**src/rtl/sc_randreg_bank.sv**
```systemverilog
// sc_randreg_bank: free-running Galois LFSR feeding a bank of CHANNELS registers, with a built-in clear/load command FSM
//
// Inputs:
//   SC_RANDREGBANK_CLOCK_50       clock
//   SC_RANDREGBANK_RESET_InHigh   asynchronous reset, active high
//   SC_RANDREGBANK_clear_InLow    debounced clear button level, active low
//   SC_RANDREGBANK_load_InLow     debounced load button level, active low
//   SC_RANDREGBANK_mode_In        0 = load into chsel, 1 = round-robin
//   SC_RANDREGBANK_chsel_InBUS    target channel in mode 0
//   SC_RANDREGBANK_seed_InBUS     reseed value for CLEAR (only with SC_RANDREGBANK_SEEDLOAD_EN)
// Outputs:
//   SC_RANDREGBANK_data_OutBUS    flattened bank, channel k at [k*DATAWIDTH +: DATAWIDTH]
//   SC_RANDREGBANK_lfsr_OutBUS    current LFSR state
//   SC_RANDREGBANK_ptr_OutBUS     round-robin pointer
//   SC_RANDREGBANK_done_Out       one-cycle pulse on a completed write or clear
//   SC_RANDREGBANK_err_Out        one-cycle pulse on a rejected load
// Optional feature macro: SC_RANDREGBANK_SEEDLOAD_EN (CLEAR also reseeds the LFSR).
module sc_randreg_bank #(
  parameter int DATAWIDTH = 8,
  parameter int CHANNELS = 4,
  parameter logic [DATAWIDTH-1:0] SEED = 8'hA5,
  parameter logic [DATAWIDTH-1:0] TAPS = 8'hB8,
  parameter int PTRWIDTH = 2
) (
  input  logic                          SC_RANDREGBANK_CLOCK_50,
  input  logic                          SC_RANDREGBANK_RESET_InHigh,
  input  logic                          SC_RANDREGBANK_clear_InLow,
  input  logic                          SC_RANDREGBANK_load_InLow,
  input  logic                          SC_RANDREGBANK_mode_In,
  input  logic [PTRWIDTH-1:0]           SC_RANDREGBANK_chsel_InBUS,
`ifdef SC_RANDREGBANK_SEEDLOAD_EN
  input  logic [DATAWIDTH-1:0]          SC_RANDREGBANK_seed_InBUS,
`endif
  output logic [DATAWIDTH*CHANNELS-1:0] SC_RANDREGBANK_data_OutBUS,
  output logic [DATAWIDTH-1:0]          SC_RANDREGBANK_lfsr_OutBUS,
  output logic [PTRWIDTH-1:0]           SC_RANDREGBANK_ptr_OutBUS,
  output logic                          SC_RANDREGBANK_done_Out,
  output logic                          SC_RANDREGBANK_err_Out
);
  typedef enum logic [1:0] {IDLE, LOAD, CLEAR, WAIT_RELEASE} state_t;
  state_t state_q, state_d;
  logic [DATAWIDTH*CHANNELS-1:0] data_q, data_d;
  logic [DATAWIDTH-1:0] lfsr_q, lfsr_d, lfsr_step;
  logic [PTRWIDTH-1:0] ptr_q, ptr_d, ptr_next, target;
  logic done_q, done_d, err_q, err_d;
  logic clr_prev_q, ld_prev_q;
  logic clr_edge, ld_edge, released, tgt_ok;

  assign clr_edge = clr_prev_q & ~SC_RANDREGBANK_clear_InLow;
  assign ld_edge = ld_prev_q & ~SC_RANDREGBANK_load_InLow;
  assign released = SC_RANDREGBANK_clear_InLow & SC_RANDREGBANK_load_InLow;
  assign target = SC_RANDREGBANK_mode_In ? ptr_q : SC_RANDREGBANK_chsel_InBUS;
  assign tgt_ok = 32'(target) < CHANNELS;
  assign ptr_next = (ptr_q == PTRWIDTH'(CHANNELS - 1)) ? '0 : ptr_q + PTRWIDTH'(1);
  // all-zero is a lock-up state for the LFSR, so recover to SEED
  assign lfsr_step = (lfsr_q == '0) ? SEED : lfsr_q[0] ? (lfsr_q >> 1) ^ TAPS : lfsr_q >> 1;

  always_ff @(posedge SC_RANDREGBANK_CLOCK_50 or posedge SC_RANDREGBANK_RESET_InHigh) begin
    if (SC_RANDREGBANK_RESET_InHigh) begin
      state_q <= IDLE;
      data_q <= '0;
      lfsr_q <= SEED;
      ptr_q <= '0;
      done_q <= 1'b0;
      err_q <= 1'b0;
      clr_prev_q <= 1'b1;
      ld_prev_q <= 1'b1;
    end else begin
      state_q <= state_d;
      data_q <= data_d;
      lfsr_q <= lfsr_d;
      ptr_q <= ptr_d;
      done_q <= done_d;
      err_q <= err_d;
      clr_prev_q <= SC_RANDREGBANK_clear_InLow;
      ld_prev_q <= SC_RANDREGBANK_load_InLow;
    end
  end

  // clear wins over a simultaneous load; edges outside IDLE are dropped
  always_comb begin
    state_d = (state_q == IDLE) ? (clr_edge ? CLEAR : ld_edge ? LOAD : IDLE) :
              (state_q == WAIT_RELEASE) ? (released ? IDLE : WAIT_RELEASE) : WAIT_RELEASE;
  end

  always_comb begin
    data_d = data_q;
    ptr_d = ptr_q;
    done_d = 1'b0;
    err_d = 1'b0;
`ifdef SC_RANDREGBANK_SEEDLOAD_EN
    lfsr_d = (state_q == CLEAR) ? ((SC_RANDREGBANK_seed_InBUS == '0) ? SEED : SC_RANDREGBANK_seed_InBUS) : lfsr_step;
`else
    lfsr_d = lfsr_step;
`endif
    if (state_q == CLEAR) begin
      data_d = '0;
      ptr_d = '0;
      done_d = 1'b1;
    end else if (state_q == LOAD) begin
      if (tgt_ok) begin
        data_d[target*DATAWIDTH +: DATAWIDTH] = lfsr_q;
        ptr_d = SC_RANDREGBANK_mode_In ? ptr_next : ptr_q;
        done_d = 1'b1;
      end else begin
        err_d = 1'b1;
      end
    end
  end

  assign SC_RANDREGBANK_data_OutBUS = data_q;
  assign SC_RANDREGBANK_lfsr_OutBUS = lfsr_q;
  assign SC_RANDREGBANK_ptr_OutBUS = ptr_q;
  assign SC_RANDREGBANK_done_Out = done_q;
  assign SC_RANDREGBANK_err_Out = err_q;
endmodule
```
**config.mk**
```make
export PLATFORM = ihp-sg13g2
export DESIGN_NAME = sc_randreg_bank
export DESIGN_NICKNAME = d
export VERILOG_FILES = /design/src/rtl/sc_randreg_bank.sv
export SDC_FILE = /design/constraint.sdc
export NUM_CORES = 1
export LEC_CHECK = 0
export ABC_AREA = 1
export CAP_MARGIN = 20
export CORE_MARGIN = 20
export CORE_UTILIZATION = 45
export DETAILED_ROUTE_END_ITERATION = 6
export DONT_BUFFER_PORTS = 1
export PLACE_DENSITY = 0.64
export SLEW_MARGIN = 30
export SYNTH_ARGS = -nofsm -noshare
export SYNTH_HDL_FRONTEND = slang
export SYNTH_SLANG_ARGS = --single-unit
```
**constraint.sdc**
```tcl
create_clock -name SC_RANDREGBANK_CLOCK_50 -period 1.8 [get_ports SC_RANDREGBANK_CLOCK_50]
set_input_delay 0.45 -clock SC_RANDREGBANK_CLOCK_50 [delete_from_list [all_inputs] [get_ports SC_RANDREGBANK_CLOCK_50]]
set_output_delay 0.45 -clock SC_RANDREGBANK_CLOCK_50 [all_outputs]
set_load 0.05 [all_outputs]
```
; Word-level counts from Yosys, hierarchy flattened
; Cells that the tools add are included.
; Widths: inputs -> output; s select.
[classes]
n_addsub = 2
eq_ne = 4
n_shift = 2
muxes = 17
bitwise = 6
n_reduce_logical = 5
[ops]
columns = cell, n
row1 = $mux 32, 2
row2 = $neg 5->34, 1
row3 = $shift 8x34->32 const A, 1
row4 = $shiftx 8x34->32, 1
row5 = $bwmux 32, 1
row6 = $mux 2, 9
row7 = $mux 8, 2
row8 = $logic_not 8->1, 1
row9 = $eq 2x2->1 const B, 3
row10 = $not 3->4, 1
row11 = $reduce_bool 2->1, 2
row12 = $and 1x1->1, 3
row13 = $mux 1, 3
row14 = $add 2x1->2 const B, 1
row15 = $eq 2x1->1 const B, 1
row16 = $logic_not 2->1, 1
row17 = $not 1->1, 2
row18 = $reduce_and 2->1, 1
[word_totals]
ff_bits = 47
inputBits = 7

; Logic depth before layout (Yosys ltp)
; Gate-level depths: netlist of run 1.
[logic_depth]
depth_word = 6
ltp_mapped = 8

; Least setup slack after synthesis of run 1
; No wires, ideal clock.
[synth_timing]
kind = input-to-reg
from = input port SC_RANDREGBANK_mode_In
to = register data_q[28] (netlist: SC_RANDREGBANK_data_OutBUS[28])
arrival_ps = 934
setup_slack_ps = 748
cell_stages = 8
path_buffers = 1
cell_sequence = inv_1 -> nand2_1 -> nand2_2 -> nand3_1 -> buf_2 -> inv_2 -> nand2_1 -> nand2_1
[synth_between]
elab_chain_cells = 6
[synth_rtl]
columns = item, line_no
row1 = start: declaration, 29  ; input logic SC_RANDREGBANK_mode_In,
row2 = $mux 2 *, 52  ; assign target = SC_RANDREGBANK_mode_In ? ptr_q : SC_RANDREGBANK_chsel_InBUS;
row3 = $neg 5->34 *, 102  ; data_d[target*DATAWIDTH +: DATAWIDTH] = lfsr_q;
row4 = $shiftx 8x34->32 / $shift 8x34->32 (equally long branches), 102
row5 = $bwmux 32 *, 102
row6 = $mux 32 *, 100  ; end else if (state_q == LOAD) begin
row7 = $mux 32 *, 96  ; if (state_q == CLEAR) begin
row8 = end signal: assignment, 70  ; data_q <= data_d;
row9 = end: declaration, 42  ; logic [DATAWIDTH*CHANNELS-1:0] data_q, data_d;
; Mark *: on every way between the ends. The rest lies on a longest branch, timed or not. The select of a mux whose other input is x is not followed.
; A chain may end at the register's enable or synchronous reset.

; Final worst setup path of run 1
[layout_timing]
from = register lfsr_q[0] (netlist: SC_RANDREGBANK_lfsr_OutBUS[0])
to = output port SC_RANDREGBANK_lfsr_OutBUS[0]
[layout_rtl]
columns = item, line_no
row1 = start: declaration, 43  ; logic [DATAWIDTH-1:0] lfsr_q, lfsr_d, lfsr_step;
row2 = start signal: assignment, 71  ; lfsr_q <= lfsr_d;
row3 = end: declaration, 35  ; output logic [DATAWIDTH-1:0] SC_RANDREGBANK_lfsr_OutBUS,
; No word-level cell between the ends.

==> reports/results.ini, run 1 <==
[clock_network]
htreeDepth=3
clkSinkCount=47
root_buffer=buf_4
tritoncts=built
hold_buffers=0
clk_latency_ns=0.23
clk_path_buf_depth=2
cts_setup_buffers=0
cts_buffers=9
cts_resized=0
cts.clk_slew.worst_paths_ns=0.04

[sta]
setup_viol=0
drv_slew=0
tns_ns=0
rsz0062_at_grt=no
drv_fanout=0
worstMarginPinSlew_ns=0.395
slew_headroom_pct=84.2
layout_min_cycle_time_ns=1.15
hold_viol=0
fin_skew_ns=0.00360
fmax_ghz=0.871
period_share_pct=63.8

[power]
vdd_drop_max_mv=19.4
p_total_mw=3.14
power_density_nw_per_um2=813
leakagePower_nw=259

[place]
dp.cells=222
io_buffers=0
hpwl_mm=5.14
gp_congestion=0.511

[layout]
final_cells=232
regArea_um2=2300
layout-drive-gt1-share_pct=10.8
fin_nets=240
num_antenna_cells=0
fillers=461
multi_input_area_um2=1160
area_growth_pct=5.86
fin_util_pct=49.5

[die]
start_util_pct=46.8
dieArea_um2=16900
core_um2=7800
ios=51
taps=0
die_y_um=130
placementRows=23
die_x_um=130

[worst_setup_path]
cp_max_fo=5
slowest_delay_ns=0.24
cp_num_buf_inv=1
crit_chain=inv_1
critPathArrivalTime_ns=0.70
reg2regPathDepth=6
end_kind=output port
critical-path-top-delay-family=buffers and inverters
critPathRequiredTime_ns=1.35
startpoint_type=register
worst_path_max_delay_cell=inv_1
crit_cells=1
critPathKind=register to output port

[synth]
yosys_warnings=1
yosys_register_bits=47
syn_inst=214
ys_top_cells_by_area=dfrbpq_1 (63%), nand2_1 (15%), nand3_1 (8.7%), inv_1 (1.8%), nor2_1 (1.8%)
synth.largest_area_cell=dfrbpq_1
syn-cell-area_um2=3650
ys.flop_type=dfrbpq_1
syn_avg_cell_area_um2=17.1
synth_commonest_cells=nand2_1 (74), dfrbpq_1 (47), nand3_1 (35)
synth_most_common_cell=nand2_1
ys_seq_area_share_pct=63.0
synth_nets=221
netlist.area_leader.share_pct=63.0
ys_types=21

[detailed_routing]
ant_nets=0
drt_iter0_drc=56
totalWireLength_mm=6.60
via_per_inst=5.99
drt_first_pass_iters=4
drc=0
routedWlPerCell_um=28.5
vias=1390

[grt]
grt_antenna_before_repair=0
gr-total-overflow=0
grt_pass1_wl_mm=10.0
grt_usage_pct=5.51
grt_max_degree=9
grt_pass1_vias=1439

[outcome]
status=completed

[min_path]
min_path_cells=1
hp-class=register to register

[run]
drv_cap=0

logic make-up after synthesis:
group                  Yosys count  synth area share [%]
other                            1                 0.199
AND/OR/NAND/NOR                131                  29.1
AO/OA/AOI/OAI                    6                  1.49
XOR/XNOR                         3                  1.19
buffers and inverters           26                  4.97
flip-flops                      47                  63.0
layout by cell type (no fill, tap or decap):
cell and instances:
nand3_1 35, nand2_1 74, inv_2 3, nor4_1 2
and2_1 1, a21oi_1 2, nor2b_2 3, nand2_2 3
tielo 1, nand4_1 1, nand2b_1 1, buf_4 10
xor2_1 1, o21ai_1 4, inv_4 3, inv_1 13
xnor2_1 2, buf_1 14, nor2_2 2, buf_8 1
nor2_1 9, dfrbpq_1 47
through the flow:
step                setup WS [ns]  cell area [um^2]  hold slack (ns)
finish                      0.652              3870            0.265
global route                0.534              3870            0.258
CTS                         0.625              3870            0.262
detailed placement          0.596              3730            0.250
global placement            0.626              3730            0.250
floorplan                   0.321              3650            0.245
state kept, by name, indices dropped and copies added (netlist names):
register and cells:
SC_RANDREGBANK_ptr_OutBUS 2, SC_RANDREGBANK_done_Out 1, ld_prev_q 1, state_q 2, clr_prev_q 1, SC_RANDREGBANK_lfsr_OutBUS 8
SC_RANDREGBANK_data_OutBUS 32
final timing paths:
path / start / to / slack (ns)
max: SC_RANDREGBANK_lfsr_OutBUS[0]$_DFF_PP1_ / SC_RANDREGBANK_lfsr_OutBUS[0] / 0.65
max reg2reg: SC_RANDREGBANK_ptr_OutBUS[0]$_DFFE_PP0P_ / SC_RANDREGBANK_data_OutBUS[15]$_DFFE_PP0P_ / 0.66
min in group asynchronous: SC_RANDREGBANK_RESET_InHigh / SC_RANDREGBANK_data_OutBUS[14]$_DFFE_PP0P_ / 0.48
min reg2reg: ld_prev_q$_DFF_PP1_ / state_q[0]$_DFF_PP0_ / 0.27
max in group asynchronous: SC_RANDREGBANK_RESET_InHigh / SC_RANDREGBANK_data_OutBUS[16]$_DFFE_PP0P_ / 0.90
min: ld_prev_q$_DFF_PP1_ / state_q[0]$_DFF_PP0_ / 0.27
power breakdown:
part	internal [mW]	switching [mW]
Combinational	0.131	0.241
Clock	0.185	0.218
Sequential	1.80	0.565
layer usage:
layer	global-route usage, %	vias up	routed length [um]
Metal1	-	751	-
Metal3	9.11	2	3050
Metal5	0	-	0
Metal2	13.5	637	3550
Metal4	0	0	2
cell type report:
class	instances	area share [%]
clock buffers	9	3.38
clock inverters	1	0.141
inverters	18	3.10
multi-input cells	140	30.0
flip-flops and latches	47	59.5
tie cells	1	0.188
repair buffers	16	3.61
No activity file was read; power rests on OpenSTA's default activity.
==> run 2: changes to the inputs <==
PLACE_DENSITY = 0.66   (was 0.64)
clock period = 1 ns   (was 1.8 ns; I/O delays follow)
==> run 2 against run 1 <==
  * Worst setup slack worse by 0.60 ns
  * Utilization is 2.7 points higher
  * Clock power is 82% higher
  * Worst hold slack worse by 0.18 ns
  * Sequential share of layout area is 3.0 points lower
  * Die area stayed put
  * Cell count is 6.9% higher
  * Critical path depth is 1 higher
  * Power is 83% higher
  * Critical endpoint unchanged
  * Largest cell class unchanged
  * Highest routed layer unchanged
==> reports/results.ini, run 2 (synthesized netlist as in run 1, its figures left out) <==
[layout]
mostFrequentLayoutCell=nand2_1
final_cell_mix=nand2_1 (74), dfrbpq_1 (47), nand3_1 (35)
regArea_um2=2300
fin_nets=256
area_growth_pct=11.5
final_cells=248
num_antenna_cells=0
largest_reg_flops=32
layout-drive-gt1-share_pct=16.1
fillers=444
multi_input_area_um2=1160

[clock_network]
clk_latency_ns=0.23
cts.clk_slew.worst_paths_ns=0.04
cts_buffers=9
clkSinkCount=47
htreeDepth=3
root_buffer=buf_4
tritoncts=built
clk_path_buf_depth=2
hold_buffers=0

[sta]
fmax_ghz=1.06
slew_headroom_pct=89.9
layout_min_cycle_time_ns=0.947
hold_viol=0
rsz0062_at_grt=no
worstMarginPinSlew_ns=0.252
tns_ns=0
drv_slew=0
drv_fanout=0
setup_viol=0
period_share_pct=94.7
fin_skew_ns=0.00709

[die]
dieArea_um2=16900
core_um2=7800
die_x_um=130
placementRows=23
start_util_pct=46.8
ios=51
die_y_um=130
taps=0

[worst_setup_path]
critical-path-top-delay-family=flip-flops
cp_num_buf_inv=2
crit_chain=inv_1 -> buf_2
critPathKind=register to output port
end_kind=output port
critPathRequiredTime_ns=0.75
worst_path_max_delay_cell=dfrbpq_1
critPathArrivalTime_ns=0.70
cp_max_fo=5
startpoint_type=register
slowest_delay_ns=0.25

[place]
hpwl_mm=5.29
dp.cells=237
io_buffers=0
gp_congestion=0.511

[min_path]
hp-class=primary input to register

[detailed_routing]
drt_iter0_drc=75
vias=1463
totalWireLength_mm=6.81
routedWlPerCell_um=27.4
drt_first_pass_iters=4
ant_nets=0
via_per_inst=5.90
drc=0

[grt]
grt_antenna_before_repair=0
grt_usage_pct=5.78
gr-total-overflow=0
grt_max_degree=9
grt_pass1_vias=1531
grt_pass1_wl_mm=10.5

[outcome]
status=completed

[run]
drv_cap=0

[power]
vdd_drop_max_mv=8.32
leakagePower_nw=254
power_density_nw_per_um2=1410

-- run 2: what timing repair did --
action,in CTS,in global routing
hold endpoints to repair,0,0
resized for setup,0,5
setup buffers,0,1
setup endpoints to repair,0,17
-- run 2: final timing paths --
check / slack (ns) / from / endpoint / cells past startpoint
worst max register to register: 0.08 / state_q[0]$_DFF_PP0_ / SC_RANDREGBANK_data_OutBUS[6]$_DFFE_PP0P_ / 7
worst min register to register: 0.27 / ld_prev_q$_DFF_PP1_ / state_q[0]$_DFF_PP0_ / 1
max in group asynchronous: 0.45 / SC_RANDREGBANK_RESET_InHigh / SC_RANDREGBANK_data_OutBUS[24]$_DFFE_PP0P_ / 2
min in group asynchronous: 0.24 / SC_RANDREGBANK_RESET_InHigh / SC_RANDREGBANK_data_OutBUS[5]$_DFFE_PP0P_ / 1
worst min-delay path: 0.08 / SC_RANDREGBANK_load_InLow / ld_prev_q$_DFF_PP1_ / 1
worst max-delay path: 0.05 / SC_RANDREGBANK_lfsr_OutBUS[0]$_DFF_PP1_ / SC_RANDREGBANK_lfsr_OutBUS[0] / 2
-- run 2: cell type report --
cell class	count	share of cell area (%)
inverter	18	2.98
timing repair buffer	32	8.46
multi-input combinational	140	28.5
tie	1	0.178
sequential	47	56.5
clock buffer	9	3.21
clock inverter	1	0.134
-- run 2: worst reg2reg max path, stage delays in order (launching register included) --
cell and delay [ns]:
dfrbpq_1 0.21, inv_4 0.04, nor2_2 0.08, nor2b_2 0.15
nand2_2 0.10, buf_4 0.12, nand3_1 0.04, nand2_1 0.06
-- run 2: metal layers --
metal	wire length, um	GRT usage (%)	vias to the layer above	share of wire (%)
Metal3	3340	10.0	6	49
Metal4	29	0	0	0.43
Metal5	0	0	-	0
Metal2	3440	13.5	670	50
Metal1	-	-	787	-
-- run 2: per-stage QoR --
| stage | area, um^2 | utilization (%) | setup slack (ns) | hold slack (ns) | power [mW] |
|---|---|---|---|---|---|
| after floorplan | 3650 | - | 0.0279 | 0.245 | 4.72 |
| after global placement | 3900 | 50.0 | 0.0657 | 0.251 | 5.05 |
| after detailed placement | 3900 | 50.0 | 0.0568 | 0.260 | 5.07 |
| after CTS | 4040 | 51.7 | 0.0120 | 0.0733 | 5.79 |
| after global routing | 4070 | 52.2 | 0.00130 | 0.0558 | 5.99 |
| final | 4070 | 52.2 | 0.0527 | 0.0816 | 5.74 |
-- run 2: power by group --
| part | switching, mW | internal [mW] |
|---|---|---|
| clock network | 0.399 | 0.334 |
| logic | 0.498 | 0.289 |
| registers | 0.972 | 3.25 |
| total | 1.87 | 3.87 |
